===== src/rtl/definesPkg.sv =====
// Shared APB definitions: bus widths, default wait-state timeout and the
// master-side phase encoding.
package definesPkg;
    localparam int APB_ADDR_WIDTH      = 32;
    localparam int APB_DATA_WIDTH      = 32;
    localparam int APB_DEFAULT_TIMEOUT = 16;

    typedef enum logic [1:0] {APB_IDLE, APB_SETUP, APB_ACCESS} apb_state_e;
endpackage


===== src/rtl/rr_arbiter.sv =====
// Round-robin arbiter: a rotating priority pointer selects the first active
// request at or after ptr; the pointer moves past the winner on advance.
module rr_arbiter #(
    parameter  int N  = 4,
    localparam int IW = (N > 1) ? $clog2(N) : 1
) (
    input  logic          clk_i,
    input  logic          rst_ni,
    input  logic [N-1:0]  req_i,
    input  logic          advance_i,
    output logic [N-1:0]  gnt_o,
    output logic [IW-1:0] idx_o
);
    logic [IW-1:0] ptr_q, ptr_d;
    logic [IW-1:0] cand;
    logic          found;
    int            sum;

    always_comb begin
        gnt_o = '0;
        idx_o = '0;
        found = 1'b0;
        cand  = '0;
        sum   = 0;
        for (int k = 0; k < N; k++) begin
            sum = int'(ptr_q) + k;
            if (sum >= N) sum = sum - N;
            cand = IW'(sum);
            if (!found && req_i[cand]) begin
                found       = 1'b1;
                gnt_o[cand] = 1'b1;
                idx_o       = cand;
            end
        end
    end

    always_comb begin
        ptr_d = ptr_q;
        if (advance_i && found)
            ptr_d = (idx_o == IW'(N - 1)) ? '0 : idx_o + 1'b1;
    end

    always_ff @(posedge clk_i or negedge rst_ni) begin
        if (!rst_ni) ptr_q <= '0;
        else         ptr_q <= ptr_d;
    end
endmodule


===== src/rtl/apb_rr_master.sv =====
// APB3 master shared by NUM_REQ requesters: round-robin grant, SETUP/ACCESS
// sequencing with PREADY wait states, optional timeout, one-cycle responses.
module apb_rr_master
    import definesPkg::*;
#(
    parameter int NUM_REQ = 4,
    parameter int ADDR_W  = APB_ADDR_WIDTH,
    parameter int DATA_W  = APB_DATA_WIDTH,
    parameter int TIMEOUT = APB_DEFAULT_TIMEOUT
) (
    input  logic                      apbClk,
    input  logic                      rst,
    input  logic [NUM_REQ-1:0]        req_valid,
    input  logic [NUM_REQ-1:0]        req_write,
    input  logic [NUM_REQ*ADDR_W-1:0] req_addr,
    input  logic [NUM_REQ*DATA_W-1:0] req_wdata,
    output logic [NUM_REQ-1:0]        req_ready,
    output logic [NUM_REQ-1:0]        rsp_valid,
    output logic [DATA_W-1:0]         rsp_rdata,
    output logic                      rsp_err,
    output logic                      PSEL,
    output logic                      PENABLE,
    output logic                      PWRITE,
    output logic [ADDR_W-1:0]         PADDR,
    output logic [DATA_W-1:0]         PWDATA,
    input  logic [DATA_W-1:0]         PRDATA,
    input  logic                      PREADY
);
    localparam int IW     = (NUM_REQ > 1) ? $clog2(NUM_REQ) : 1;
    localparam int WCNT_W = (TIMEOUT > 0) ? $clog2(TIMEOUT + 1) : 1;

    apb_state_e          state_q, state_d;
    logic [WCNT_W-1:0]   wcnt_q, wcnt_d;
    logic [IW-1:0]       owner_q, owner_d;
    logic                psel_q, psel_d, penable_q, penable_d, pwrite_q, pwrite_d;
    logic [ADDR_W-1:0]   paddr_q, paddr_d;
    logic [DATA_W-1:0]   pwdata_q, pwdata_d;
    logic [NUM_REQ-1:0]  rsp_valid_q, rsp_valid_d;
    logic [DATA_W-1:0]   rsp_rdata_q, rsp_rdata_d;
    logic                rsp_err_q, rsp_err_d;

    logic                timeout_hit, xfer_done, accept, advance;
    logic [NUM_REQ-1:0]  gnt;
    logic [IW-1:0]       gidx;

    assign timeout_hit = (TIMEOUT != 0) && (state_q == APB_ACCESS) && !PREADY
                         && (wcnt_q == WCNT_W'(TIMEOUT - 1));
    assign xfer_done   = (state_q == APB_ACCESS) && (PREADY || timeout_hit);
    // Grants happen only when the bus is free or frees up on this edge.
    assign accept      = (state_q == APB_IDLE) || xfer_done;
    assign advance     = accept && (|req_valid);
    assign req_ready   = accept ? gnt : '0;

    rr_arbiter #(.N(NUM_REQ)) u_arb (
        .clk_i     (apbClk),
        .rst_ni    (rst),
        .req_i     (req_valid),
        .advance_i (advance),
        .gnt_o     (gnt),
        .idx_o     (gidx)
    );

    always_comb begin
        state_d     = state_q;
        wcnt_d      = wcnt_q;
        owner_d     = owner_q;
        pwrite_d    = pwrite_q;
        paddr_d     = paddr_q;
        pwdata_d    = pwdata_q;
        rsp_valid_d = '0;
        rsp_rdata_d = '0;
        rsp_err_d   = 1'b0;

        case (state_q)
            APB_IDLE:  state_d = APB_IDLE;
            APB_SETUP: state_d = APB_ACCESS;
            APB_ACCESS: begin
                if (xfer_done) begin
                    rsp_valid_d[owner_q] = 1'b1;
                    rsp_rdata_d          = pwrite_q ? '0 : PRDATA;
                    rsp_err_d            = timeout_hit;
                    state_d              = APB_IDLE;
                end else begin
                    wcnt_d = wcnt_q + 1'b1;
                end
            end
            default: state_d = APB_IDLE;
        endcase

        if (advance) begin
            state_d  = APB_SETUP;
            wcnt_d   = '0;
            owner_d  = gidx;
            pwrite_d = req_write[gidx];
            paddr_d  = req_addr[gidx*ADDR_W +: ADDR_W];
            pwdata_d = req_wdata[gidx*DATA_W +: DATA_W];
        end

        // Bus controls are registered from the next state to stay glitch-free.
        psel_d    = (state_d != APB_IDLE);
        penable_d = (state_d == APB_ACCESS);
    end

    always_ff @(posedge apbClk or negedge rst) begin
        if (!rst) begin
            state_q     <= APB_IDLE;
            wcnt_q      <= '0;
            owner_q     <= '0;
            psel_q      <= 1'b0;
            penable_q   <= 1'b0;
            pwrite_q    <= 1'b0;
            paddr_q     <= '0;
            pwdata_q    <= '0;
            rsp_valid_q <= '0;
            rsp_rdata_q <= '0;
            rsp_err_q   <= 1'b0;
        end else begin
            state_q     <= state_d;
            wcnt_q      <= wcnt_d;
            owner_q     <= owner_d;
            psel_q      <= psel_d;
            penable_q   <= penable_d;
            pwrite_q    <= pwrite_d;
            paddr_q     <= paddr_d;
            pwdata_q    <= pwdata_d;
            rsp_valid_q <= rsp_valid_d;
            rsp_rdata_q <= rsp_rdata_d;
            rsp_err_q   <= rsp_err_d;
        end
    end

    assign PSEL      = psel_q;
    assign PENABLE   = penable_q;
    assign PWRITE    = pwrite_q;
    assign PADDR     = paddr_q;
    assign PWDATA    = pwdata_q;
    assign rsp_valid = rsp_valid_q;
    assign rsp_rdata = rsp_rdata_q;
    assign rsp_err   = rsp_err_q;
endmodule


===== config.mk =====
export PLATFORM = asap7
export DESIGN_NAME = apb_rr_master
export DESIGN_NICKNAME = d
export VERILOG_FILES = /design/src/rtl/definesPkg.sv /design/src/rtl/rr_arbiter.sv /design/src/rtl/apb_rr_master.sv
export SDC_FILE = /design/constraint.sdc
export NUM_CORES = 1
export LEC_CHECK = 0
export BUFFER_PORTS_ARGS = -buffer_cell BUFx2_ASAP7_75t_R
export CORE_MARGIN = 1
export CORE_UTILIZATION = 40
export CORNER = TC
export DETAILED_ROUTE_END_ITERATION = 12
export GPL_ROUTABILITY_DRIVEN = 1
export PLACE_DENSITY_LB_ADDON = 0.1
export SYNTH_ARGS = -nofsm -noshare
export SYNTH_HDL_FRONTEND = slang
export SYNTH_SLANG_ARGS = --single-unit

===== constraint.sdc =====
# times in ps, capacitances in fF
create_clock -name apbClk -period 350 [get_ports apbClk]
set_input_delay 52.5 -clock apbClk [delete_from_list [all_inputs] [get_ports apbClk]]
set_output_delay 52.5 -clock apbClk [all_outputs]
set_load 2 [all_outputs]

# Yosys cells after proc, flatten, opt, wreduce, memory -nomap -nowiden
# Cells that the tools add are included.
dict set report totals {
  output_inout_bits 108
  in_bits 299
  elab_cells 122
  regBits 115
}
dict set report classes {
  bitwise_logic 3
  muxes 51
  n_shift 2
  eq_ne 6
  n_lt_le_gt_ge 15
  n_reduce_logical 24
  addsub 9
}
# operator count
set ops {}
lappend ops {{128-bit by 8-bit variable part select with 32-bit output} 2}
lappend ops {{32-bit two-way mux} 3}
lappend ops {{4-bit two-way mux} 7}
lappend ops {{2-bit two-way mux} 11}
lappend ops {{2-bit by 3-bit less-than comparator with 1-bit output (second input constant)} 6}
lappend ops {{1-bit two-way mux} 16}
lappend ops {{5-bit two-way mux} 3}
lappend ops {{1-bit logical AND} 13}
lappend ops {{4-bit OR} 3}
lappend ops {{1-bit binary-select mux with 2-bit select} 5}
lappend ops {{1-bit demux with 2-bit select} 5}
lappend ops {{2-bit by 1-bit greater-or-equal comparator with 1-bit output (second input constant)} 5}
lappend ops {{3-bit greater-or-equal comparator (second input constant)} 3}
lappend ops {{2-bit by 1-bit subtractor with 2-bit output (second input constant)} 4}
lappend ops {{2-bit by 2-bit adder with 3-bit output (second input constant)} 2}
lappend ops {{2-bit equality test (second input constant)} 3}
lappend ops {{5-bit by 1-bit adder with 5-bit output (second input constant)} 1}
lappend ops {{5-bit by 4-bit equality test with 1-bit output (second input constant)} 1}
lappend ops {{1-bit zero test} 4}
lappend ops {{2-bit one-hot mux with 2 select lines} 1}
lappend ops {{2-bit nonzero test} 2}
lappend ops {{4-bit OR reduction} 1}
lappend ops {{2-bit by 1-bit adder with 3-bit output (second input constant)} 1}
lappend ops {{2-bit by 3-bit greater-or-equal comparator with 1-bit output (second input constant)} 1}
lappend ops {{6 further kinds} 7}

# Longest topological paths before layout
# Gate-level depths: netlist (run 1).
dict set report logic_depth {
  word_depth 16
  depth_mapped 9
  depth_no_buf 5
}

# Hierarchy
# A second synthesis (run 1) with hierarchy kept.
dict set report hier_totals {
  hier_cells 922
  hier_area_um2 112.820
}
# module area_each_um2 cells_per_inst seq_area_each_um2 n_inst
set modules_own_cells {}
lappend modules_own_cells {apb_rr_master 109.263 892 42.457 1}
lappend modules_own_cells {rr_arbiter 3.558 30 0.758 1}

# Least setup slack after synthesis (run 1)
# No wires, ideal clock.
dict set report synth_timing {
  path_kind {reg2reg}
  startpoint {register u_arb.ptr_q[0]}
  endpoint {register pwrite_q, in the netlist PWRITE}
  required_time_ps 331.2
  t_arrival_ps 280.3
  path_slack_ps 50.9
  synth_period_minus_slack_ps 299.1
  setup_ps 18.8
  stages_incl_launch_ff 9
  path_buffers 3
  path_cell_list {DFFASRHQNx1 INVx1 AO21x1 AO32x1 BUFx2 BUFx3 BUFx2 OA21x2 OA22x2}
}
dict set report synth_via {
  elab_chain_len 16
  elab_cells_between_ends 38
  classes_between {7 x add/sub; 4 x order compare; 21 x mux; 6 x reduce/logical}
}
# element line_no
set synth_lines {}
lappend synth_lines {{from (decl)} rr_arbiter.sv:14} ;# logic [IW-1:0] ptr_q, ptr_d;
lappend synth_lines {{from (signal assigned)} rr_arbiter.sv:45} ;# else ptr_q <= ptr_d;
lappend synth_lines {{branches (longest 13 deep; another with 2-bit by 1-bit adder with 3-bit output)} n/a}
lappend synth_lines {{2-bit two-way mux *} rr_arbiter.sv:29} ;# if (!found && req_i[cand]) begin
lappend synth_lines {{1-bit binary-select mux with 2-bit select *} apb_rr_master.sv:94} ;# pwrite_d = req_write[gidx];
lappend synth_lines {{1-bit two-way mux (implied by the code) *} apb_rr_master.sv:94}
lappend synth_lines {{to (signal assigned)} apb_rr_master.sv:123} ;# pwrite_q <= pwrite_d;
lappend synth_lines {{to (decl)} apb_rr_master.sv:35} ;# logic psel_q, psel_d, penable_q, penable_d, pwrite_q, pwrite_d;
# Mark *: on every way between the ends. The select of a mux whose other input is x is not followed.
# A chain may end at the register's enable or synchronous reset.

# Final worst setup path (run 1)
dict set report layout_timing {
  startpoint {register wcnt_q[0]}
  endpoint {output port req_ready[1]}
}
dict set report layout_via {
  elab_chain_len 6
}
# element line_no
set layout_lines {}
lappend layout_lines {{from (decl)} apb_rr_master.sv:33} ;# logic [WCNT_W-1:0] wcnt_q, wcnt_d;
lappend layout_lines {{from (signal assigned)} apb_rr_master.sv:119} ;# wcnt_q <= wcnt_d;
lappend layout_lines {{5-bit by 4-bit equality test with 1-bit output} apb_rr_master.sv:47} ;# && (wcnt_q == WCNT_W'(TIMEOUT - 1));
lappend layout_lines {{1-bit logical AND} apb_rr_master.sv:47}
lappend layout_lines {{1-bit logical OR} apb_rr_master.sv:48} ;# assign xfer_done = (state_q == APB_ACCESS) && (PREADY || timeout_hit);
lappend layout_lines {{1-bit logical AND} apb_rr_master.sv:48}
lappend layout_lines {{1-bit logical OR} apb_rr_master.sv:50} ;# assign accept = (state_q == APB_IDLE) || xfer_done;
lappend layout_lines {{4-bit two-way mux} apb_rr_master.sv:52} ;# assign req_ready = accept ? gnt : '0;
lappend layout_lines {{to (decl)} apb_rr_master.sv:17} ;# output logic [NUM_REQ-1:0] req_ready,
# Every way passes these cells.

==> flow_summary.json, run 1 <==
{
  "wl_m2_um": 1200,
  "path_clk_slew_ps": 18,
  "min_to": "PWDATA[9]",
  "nFillCells": 1488,
  "path_max_fanout": 5,
  "grt_pass1_wl_um": 5360,
  "chipWidth_um": 18.8,
  "synth_compound_area_frac": 0.388,
  "htree_levels": 4,
  "grt_pass1_vias": 9763,
  "hold_viol": 0,
  "cp_num_buf_inv": 1,
  "drt_iter0_drc": 226,
  "dpl_worst_slack_ps": 45.3,
  "globalplace.congestion": 0.575,
  "synthCells": 752,
  "rows": 61,
  "maxCapViolCount": 0,
  "whs_path_depth": 3,
  "stdcell_area_um2": 159,
  "ios": 407,
  "dp.cells": 1330,
  "synth-xor-area-share": 0.00143,
  "r2r.worst_path.cells": 8,
  "endpoint_kind": "output port",
  "yosysSeqAreaShare": 0.384,
  "yosys.area_share.simple": 0.111,
  "r2r_setup_slack_ps": 16,
  "worstHoldStart": "req_wdata[105]",
  "vdd_ir_drop_max_uv": 6580,
  "startpoint_type": "register",
  "grt_max_degree": 45,
  "dp_hpwl_um": 2560,
  "setup_slack_ps": 3.03,
  "synth_comb_area_leader": "compound AO/OA/AOI/OAI gates",
  "synth_fa_ha_area_frac": 0,
  "fin_crit_ps": 347,
  "slew_viol_final": 0,
  "status": "finished, final reports clean",
  "start_util": 0.409,
  "cp_slowest_cell": "DFFASRHQNx1",
  "finClkSkew_ps": 6.48,
  "fmax_mhz": 2880,
  "setup_viol": 0,
  "cp.arrival_ps": 294,
  "placed_cell_area_um2": 146,
  "fin_cells": 1446,
  "route.m3.wl_um": 1600,
  "grt_usage": 0.122,
  "fin_util": 0.579,
  "area_delta_synth_final_pct": 41.5,
  "drtPass1Iterations": 3,
  "die_area_um2": 352,
  "worstPathCellList": "OR4x1 > OAI21x1 > OA21x2 > AND3x1 > BUFx3",
  "wl_um": 3670,
  "synth-seq-cells": 114,
  "clkSinkCount": 114,
  "synth_area_per_cell_um2": 0.150,
  "route.detailed.drc": 0,
  "cts_buffer_depth": 2,
  "diodes": 0,
  "min_path_type": "in2reg",
  "max-slew-margin-rel": 0.581,
  "cts_tree": "built",
  "critical_path_required_ps": 298,
  "cts_root_buf": "BUFx4",
  "cellPowerDensity_nw_per_um2": 15800,
  "nets": 1610,
  "portBuffers": 406,
  "numCtsBuffers": 17,
  "final_layout_size_suffix_gt1_frac": 0.579,
  "vias": 10500,
  "worstReg2RegStart": "wcnt_q[0]",
  "ant_nets": 0,
  "routed-wl-m4_um": 577,
  "critPathTopFamily": "simple AND/OR/NAND/NOR gates",
  "rsz0062_at_grt": "yes",
  "synth_cell_types": 28,
  "vias_per_cell": 7.24,
  "core_area_um2": 275,
  "path_class": "reg2out",
  "p_leak_nw": 113,
  "synth_area_um2": 112,
  "ys_warn_count": 1,
  "wire_per_inst_um": 2.54,
  "clk_latency_ps": 85,
  "min_period_over_period": 0.991,
  "tightest_slew_ps": 134,
  "reg2reg_to": "PWDATA[27]",
  "overflow": 0,
  "die_y_um": 18.8,
  "max_stage_delay_ps": 62
}
==> worst max-delay path by stage <==
stage / startpoint / endpoint / cells after the start
finish: wcnt_q[0] / req_ready[1] / 5
global route: wcnt_q[0] / req_ready[1] / 5
CTS: wcnt_q[1] / req_ready[1] / 5
detailed placement: wcnt_q[0] / PADDR[13] / 6
global placement: u_arb.ptr_q[1] / PADDR[0] / 6
floorplan: u_arb.ptr_q[0] / PWRITE / 8
==> where the power goes <==
group	internal [mW]	total [mW]	switching, mW
combinational	0.729	1.46	0.733
sequential	0.559	0.609	0.0498
clock	0.229	0.447	0.218
==> Yosys cell counts <==
cell / n / area [um2]
BUFx6f: 9 / 1.31
NOR2x1: 5 / 0.437
DFFASRHQNx1: 114 / 43.2
OA21x2: 67 / 6.84
BUFx4f: 1 / 0.117
OR3x1: 3 / 0.262
AO32x1: 1 / 0.117
NAND2x1: 1 / 0.0875
OA31x2: 65 / 14.2
OA211x2: 3 / 0.350
AO221x1: 65 / 9.48
INVx1: 117 / 5.12
BUFx3: 17 / 1.49
TIEHIx1: 1 / 0.0437
OAI21x1: 7 / 0.816
BUFx12f: 1 / 0.262
AND3x1: 46 / 4.02
XOR2x2: 1 / 0.160
OA22x2: 66 / 9.62
AO22x1: 1 / 0.131
OR2x2: 3 / 0.262
BUFx2: 63 / 4.59
AND2x2: 6 / 0.525
AND4x1: 65 / 6.63
INVx3: 1 / 0.0729
AOI21x1: 7 / 0.816
OR4x1: 2 / 0.204
AO21x1: 14 / 1.22
==> worst min-delay path, stage by stage <==
cell     delay [ps]
BUFx2            15
AO221x1          22
OA22x2           24
==> cell families after synthesis <==
kind of cell,Yosys count
AO/OA/AOI/OAI,296
buffers and inverters,209
AND/OR/NAND/NOR,131
flip-flops,114
XOR/XNOR,1
other,1
==> repair_timing <==
item,in CTS,in global routing
pin swaps,6,4
setup endpoints to repair,4,4
gates resized for setup,3,4
hold buffers,67,1
setup buffers,13,3
cloned,0,0
endpoints found under the hold margin,60,5
==> cells in the final DEF, fill, tap and decap left out, types with 13 or more instances in the layout <==
master | Yosys | layout
TIEHIx1 | 1 | 114
BUFx10 | 0 | 16
OA22x2 | 66 | 66
DFFASRHQNx1 | 114 | 114
BUFx3 | 17 | 27
AND3x1 | 46 | 45
AND4x1 | 65 | 65
BUFx2 | 63 | 469
AO21x1 | 14 | 13
BUFx6f | 9 | 22
OA31x2 | 65 | 65
AO221x1 | 65 | 65
OA21x2 | 67 | 67
INVx1 | 117 | 116
==> flip-flops by register name, indices dropped and copies added (netlist names) <==
register     cells
u_arb.ptr_q      2
rsp_err          1
owner_q          2
PSEL             1
rsp_valid        4
PENABLE          1
rsp_rdata       32
PADDR           32
state_q          1
PWRITE           1
wcnt_q           5
PWDATA          32
==> layer usage <==
layer  vias to the layer above  global-route usage  share of wire
M1                        3807                   -              -
M2                        5565               0.261           0.33
M3                         849               0.226           0.44
M4                         243              0.0655           0.16
M5                           0              0.0553          0.078
M6                           0                   0              0
M7                           -                   0              0
==> layout make-up <==
cell class                 instances  area [um2]  share of cell area
timing repair buffer             518        39.8               0.250
clock inverter                    15        2.74              0.0172
tie                              114        4.99              0.0313
tap                              122        3.56              0.0224
sequential                       114        43.2               0.272
clock buffer                      17        3.37              0.0212
inverter                         118        5.21              0.0327
multi-input combinational        428        56.2               0.354
==> metrics by stage <==
stage          power (mW)  hold WS [ps]  TNS (ps)
2_1_floorplan        1.74          31.3         0
3_3_place_gp         2.03          65.7         0
3_5_place_dp         2.03          66.7         0
4_1_cts              2.52          2.37         0
5_1_grt              2.61          8.50     -17.3
6_report             2.52          13.8         0
(Power assumes the default switching activity.)
==> run 2, diff against run 1 <==
--- a/config.mk
+++ b/config.mk
@@ -11,7 +11,9 @@
 export CORNER = TC
 export DETAILED_ROUTE_END_ITERATION = 12
 export GPL_ROUTABILITY_DRIVEN = 1
-export PLACE_DENSITY_LB_ADDON = 0.1
+export PLACE_DENSITY = 0.74
 export SYNTH_ARGS = -nofsm -noshare
 export SYNTH_HDL_FRONTEND = slang
+export SYNTH_HIERARCHICAL = 1
+export SYNTH_MINIMUM_KEEP_SIZE = 0
 export SYNTH_SLANG_ARGS = --single-unit
==> run 2 against run 1 <==
Compared with the run above: the flow now finishes with violations (setup timing); combinational power grew 5%; synthesized area grew 0.35%; utilization grew 1.1 points; critical path type unchanged; critical endpoint is now req_ready[0].
==> flow_summary.json, run 2 <==
{
  "status": "finished with violations",
  "violations": "setup timing",
  "clk_latency_ps": 84,
  "cellPowerDensity_nw_per_um2": 16100,
  "cts_root_buf": "BUFx4",
  "critical_path_required_ps": 298,
  "clkSinkCount": 114,
  "die_area_um2": 353,
  "layout_commonest_cell": "BUFx2",
  "p_leak_nw": 123,
  "grt_pass1_vias": 9604,
  "final_layout_size_suffix_gt1_frac": 0.530,
  "synthArstFlopShare": 1.00,
  "rows": 61,
  "fmax_mhz": 2720,
  "chipWidth_um": 18.8,
  "min_to": "rsp_rdata[5]",
  "rsz0062_at_grt": "yes",
  "path_max_fanout": 3,
  "cts_buffer_depth": 2,
  "synthCells": 922,
  "wire_per_inst_um": 2.08,
  "setup_viol": 5,
  "synth_area_per_cell_um2": 0.122,
  "stdcell_area_um2": 163,
  "path_clk_slew_ps": 16,
  "grt_max_degree": 81,
  "yosys.area_share.simple": 0.156,
  "crit_path_frequent_cell": "BUFx3",
  "min_path_type": "in2reg",
  "fin_crit_ps": 367,
  "synth-seq-cells": 114,
  "vias_per_cell": 6.50,
  "synth_flop_cell": "DFFASRHQNx1",
  "layout_common_cells": "BUFx2 (459), INVx1 (244), OA211x2 (197)",
  "dp_hpwl_um": 2500,
  "p_clk_frac": 0.169,
  "worstReg2RegStart": "u_arb/ptr_q[0]",
  "start_util": 0.409,
  "power_frac_seq": 0.248,
  "synth_area_um2": 113,
  "vdd_ir_drop_max_uv": 5620,
  "globalplace.congestion": 0.568,
  "fin_cells": 1627,
  "drt_iter0_drc": 226,
  "reg2reg_to": "PADDR[7]",
  "hold_viol": 0,
  "htree_levels": 4,
  "cts_tree": "built",
  "synth-xor-area-share": 0.00297,
  "grt_usage": 0.109,
  "synthTopCellsByArea": "DFFASRHQNx1 (38%), OA211x2 (20%), NAND2x1 (10%), INVx1 (9.5%), AOI21x1 (6.8%)",
  "tightest_slew_ps": 139,
  "synth_top_area_share": 0.383,
  "grt_pass1_wl_um": 4800,
  "p_int_mw": 1.55,
  "synth_comb_area_leader": "compound AO/OA/AOI/OAI gates",
  "ios": 407,
  "cp.arrival_ps": 315,
  "synthTopCellsByCount": "INVx1 (246), OA211x2 (197), NAND2x1 (135)",
  "crit_start": "u_arb/ptr_q[0]",
  "portBuffers": 406,
  "path_class": "reg2out",
  "whs_path_depth": 3,
  "maxCapViolCount": 0,
  "placed_cell_area_um2": 148,
  "vias": 10600,
  "area_delta_synth_final_pct": 44.3,
  "worstHoldStart": "PRDATA[5]",
  "nFillCells": 1410,
  "r2r.worst_path.cells": 9,
  "route.detailed.drc": 0,
  "wl_um": 3390,
  "synth_largest_area_cell": "DFFASRHQNx1",
  "r2r_setup_slack_ps": -2,
  "startpoint_type": "register",
  "setup_slack_ps": -17.1,
  "p_comb_frac": 0.583,
  "synth_cell_types": 36,
  "slew_viol_final": 0,
  "drtPass1Iterations": 4,
  "finClkSkew_ps": 5.59,
  "overflow": 0,
  "cp_slowest_cell": "DFFASRHQNx1",
  "core_area_um2": 276,
  "min_period_over_period": 1.05,
  "synth_compound_area_frac": 0.299,
  "numCtsBuffers": 17,
  "nets": 1791,
  "diodes": 0,
  "die_y_um": 18.8,
  "worstPathCellList": "BUFx3 > BUFx3 > AO21x1 > OAI21x1 > AO22x1 > AND2x2 > AND3x1 > BUFx3",
  "max_stage_delay_ps": 66,
  "ys_warn_count": 33,
  "swShare": 0.408,
  "endpoint_kind": "output port",
  "ant_nets": 0,
  "power.switching_mw": 1.07,
  "max-slew-margin-rel": 0.567,
  "yosysSeqAreaShare": 0.383,
  "synth_most_common_cell": "INVx1",
  "dp.cells": 1517,
  "synth_fa_ha_area_frac": 0
}
run 2: changes by cell type in the layout (fill, tap and decap cells not counted), moves of 63 or more:
| cell | before | now |
|---|---|---|
| OA211x2 | 3 | 197 |
| NAND2x1 | 1 | 135 |
| INVx1 | 116 | 244 |
| AND4x1 | 65 | 0 |
| OA22x2 | 66 | 1 |
| OA31x2 | 65 | 0 |
| AO221x1 | 65 | 1 |
| OA21x2 | 67 | 4 |
run 2: worst max-delay path by stage:
stage	slack [ps]	endpoint
final	-17	req_ready[0]
after CTS	-23	req_ready[0]
after global placement	15	PWDATA[1]
after global routing	-30	req_ready[0]
after floorplan	16	PADDR[0]
after detailed placement	11	PWDATA[1]
run 2: timing repair:
action | in CTS | in global routing
resized for setup | 12 | 37
gates cloned | 1 | 7
hold endpoints to repair | 70 | 22
setup buffers | 10 | 4
setup endpoints to repair | 4 | 67
hold buffers | 35 | 22
pin swaps | 3 | 15
run 2: power by group through the flow:
stage                     combinational, mW  sequential [mW]  clock [mW]
final                                  1.53            0.651       0.444
after global routing                   1.60            0.659       0.463
after CTS                              1.44            0.651       0.448
after detailed placement               1.39            0.662           0
after global placement                 1.38            0.659           0
after floorplan                        1.12            0.644           0
run 2: final cells by class:
| cell class | count | area [um2] | share of cell area |
|---|---|---|---|
| Multi-Input combinational cell | 486 | 51.8 | 0.318 |
| Tap cell | 122 | 3.56 | 0.0219 |
| Sequential cell | 114 | 43.2 | 0.266 |
| Clock inverter | 15 | 3.18 | 0.0195 |
| Inverter | 248 | 11.0 | 0.0675 |
| Clock buffer | 17 | 3.37 | 0.0207 |
| Tie cell | 114 | 4.99 | 0.0306 |
| Timing Repair Buffer | 511 | 41.7 | 0.256 |
run 2: cells by family after synthesis:
family / count (synthesis)
buffers and inverters: 320
AOI/OAI and AO/OA: 287
and+or+nand+nor: 197
DFF: 114
xor gates and xnor gates: 2
other: 2
run 2: layer usage:
metal,routed length (um),global-route usage,up-vias,share of wire
M4,569,0.0555,251,0.17
M2,1010,0.228,5348,0.30
M3,1540,0.206,969,0.45
M6,0,0,2,0
M5,274,0.0498,2,0.081
M1,-,-,3997,-
M7,0,0,-,0
run 2: through the flow:
step                      setup TNS, ps  setup WS, ps  power [mW]   util  hold WS (ps)
after floorplan                       0          15.9        1.76      -          31.3
after global placement                0          14.6        2.04  0.535          57.4
after detailed placement              0          11.0        2.05  0.535          57.8
after CTS                         -64.1         -22.6        2.54  0.573         0.359
after global routing               -128         -29.6        2.72  0.590        0.0168
final                             -68.0         -17.1        2.62  0.590          5.59
run 2: critical path: cells and delay by family, from the launching register on:
family                 cells  cell delay [ps]
AND/OR/NAND/NOR            2               43
AO/OA/AOI/OAI              3               54
flip-flops                 1               66
buffers and inverters      3               66
==> run 3, diff against run 2 <==
--- a/config.mk
+++ b/config.mk
@@ -11,7 +11,9 @@
 export CORNER = TC
 export DETAILED_ROUTE_END_ITERATION = 12
 export GPL_ROUTABILITY_DRIVEN = 1
+export MAX_ROUTING_LAYER = M5
 export PLACE_DENSITY = 0.74
+export RECOVER_POWER = 100
 export SYNTH_ARGS = -nofsm -noshare
 export SYNTH_HDL_FRONTEND = slang
 export SYNTH_HIERARCHICAL = 1
==> run 3 against run 2 <==
Compared with the run above: the run still ends with setup timing unresolved; register-to-register slack lost 9 ps; utilization increased by 1.2 points; critical path depth unchanged; worst setup slack got worse by 3.3 ps; final area increased by 2.0%; first-iteration DRC count up 26%; combinational power grew 6%; cell count rose by 0.61%; clock power hardly changed; routed wire length grew 3.0%; non-clock buffer count up 10; largest power group unchanged.
==> flow_summary.json, run 3 (synthesized netlist as in run 2, its figures left out) <==
{
  "status": "finished with violations",
  "violations": "setup timing",
  "fin_cells": 1637,
  "tns_ps": -304,
  "vias_per_cell": 6.49,
  "reg2reg_to": "PADDR[1]",
  "endpoint_kind": "output port",
  "grt_pass1_vias": 9877,
  "nets": 1801,
  "max-slew-margin-rel": 0.344,
  "p_leak_nw": 129,
  "route.detailed.drc": 0,
  "nFillCells": 1445,
  "r2r_setup_slack_ps": -11,
  "grt_usage": 0.143,
  "hold_viol": 0,
  "numCtsBuffers": 17,
  "cts_buffer_depth": 2,
  "drtPass1Iterations": 4,
  "ant_nets": 0,
  "routed-wl-m4_um": 515,
  "startpoint_type": "register",
  "path_class": "reg2out",
  "min_period_over_period": 1.06,
  "finClkSkew_ps": 5.77,
  "area_delta_synth_final_pct": 47.2,
  "vdd_ir_drop_max_uv": 6010,
  "drt_iter0_drc": 284,
  "layout_commonest_cell": "BUFx2",
  "slew_viol_final": 0,
  "rows": 61,
  "clkSinkCount": 114,
  "grt_pass1_wl_um": 4880,
  "path_max_fanout": 4,
  "grt_max_degree": 81,
  "setup_viol": 42,
  "cp_num_buf_inv": 3,
  "overflow": 0,
  "cp_slowest_cell": "DFFASRHQNx1",
  "r2r.worst_path.cells": 11,
  "layout_common_cells": "BUFx2 (460), INVx1 (244), OA211x2 (197)",
  "dpl_worst_slack_ps": 9.66,
  "max_stage_delay_ps": 71,
  "wl_um": 3490,
  "critPathTopFamily": "flip-flops",
  "worstPathCellList": "BUFx3 > BUFx6f > AO21x1 > OAI21x1 > AO22x1 > AND2x2 > AND3x1 > BUFx3",
  "endpoint": "req_ready[0]",
  "portBuffers": 406,
  "cts_root_buf": "BUFx4",
  "wl_m2_um": 1090,
  "wire_per_inst_um": 2.13,
  "dp_hpwl_um": 2510,
  "cp.depth": 8,
  "final_layout_size_suffix_gt1_frac": 0.532,
  "vias": 10600,
  "cts_tree": "built",
  "diodes": 0,
  "crit_start": "u_arb/ptr_q[0]",
  "fin_util": 0.602,
  "path_clk_slew_ps": 17,
  "maxCapViolCount": 0,
  "setup_slack_ps": -20.3,
  "fmax_mhz": 2700,
  "ios": 407,
  "chipWidth_um": 18.8,
  "die_y_um": 18.8,
  "htree_levels": 4,
  "cellPowerDensity_nw_per_um2": 16400,
  "worstReg2RegStart": "u_arb/ptr_q[1]",
  "dp.cells": 1515,
  "crit_path_frequent_cell": "BUFx3",
  "min_path_type": "in2reg",
  "die_area_um2": 353,
  "rsz0062_at_grt": "yes",
  "route.m3.wl_um": 1550,
  "critical_path_required_ps": 298,
  "core_area_um2": 276,
  "clk_latency_ps": 85,
  "globalplace.congestion": 0.627,
  "cp.arrival_ps": 318,
  "start_util": 0.409,
  "fin_crit_ps": 370,
  "tightest_slew_ps": 210
}
-- run 3: per-layer routing --
| layer | GRT usage | up-vias | part of all wire |
|---|---|---|---|
| M7 | - | - | 0 |
| M6 | - | 0 | 0 |
| M5 | 0.0622 | 0 | 0.095 |
| M4 | 0.0509 | 279 | 0.15 |
| M3 | 0.202 | 963 | 0.44 |
| M2 | 0.230 | 5357 | 0.31 |
| M1 | - | 4017 | - |
-- run 3: final cells by class --
class	instances	area [um2]	share of cell area
Tie cell	114	4.99	0.0300
Tap cell	122	3.56	0.0214
Clock buffer	17	3.37	0.0203
Sequential cell	114	43.2	0.260
Inverter	248	10.9	0.0660
Multi-Input combinational cell	486	51.7	0.312
Timing Repair Buffer	521	45.1	0.271
Clock inverter	15	3.15	0.0190
-- run 3: worst min-delay path by stage --
| stage | startpoint | to | cells past startpoint |
|---|---|---|---|
| global route | PRDATA[20] | rsp_rdata[20] | 3 |
| CTS | PRDATA[21] | rsp_rdata[21] | 3 |
| detailed placement | PWDATA[10] | PWDATA[10] | 1 |
| global placement | PWDATA[26] | PWDATA[26] | 1 |
| finish | PRDATA[6] | rsp_rdata[6] | 3 |
| floorplan | rst | PADDR[0] | 0 |
-- run 3: repair_timing --
| item | in CTS | in global routing |
|---|---|---|
| pin swaps | 3 | 46 |
| resized for setup | 12 | 75 |
| cloned | 1 | 16 |
| setup endpoints to repair | 4 | 51 |
| hold endpoints to repair | 71 | 26 |
| hold buffers | 33 | 21 |
| setup buffers | 11 | 10 |
-- run 3: worst register-to-register path: cells and delay by family (launching register included) --
| family | cells | stage delay (ps) |
|---|---|---|
| AO/OA/AOI/OAI | 5 | 141 |
| flip-flops | 1 | 66 |
| buffers and inverters | 6 | 132 |
-- run 3: where the power goes --
part           internal (mW)  switching [mW]  total (mW)
logic                  0.858           0.764        1.62
clock network          0.230           0.216       0.446
registers              0.545           0.113       0.657
total                   1.63            1.09        2.73
-- run 3: metrics by stage --
step                      power [mW]  hold slack (ps)  cell area [um2]
after floorplan                 1.76             31.3              118
after global placement          2.03             57.3              147
after detailed placement        2.05             58.0              147
after CTS                       2.53           0.0510              158
after global routing            2.82           -0.684              166
final                           2.73             3.54              166
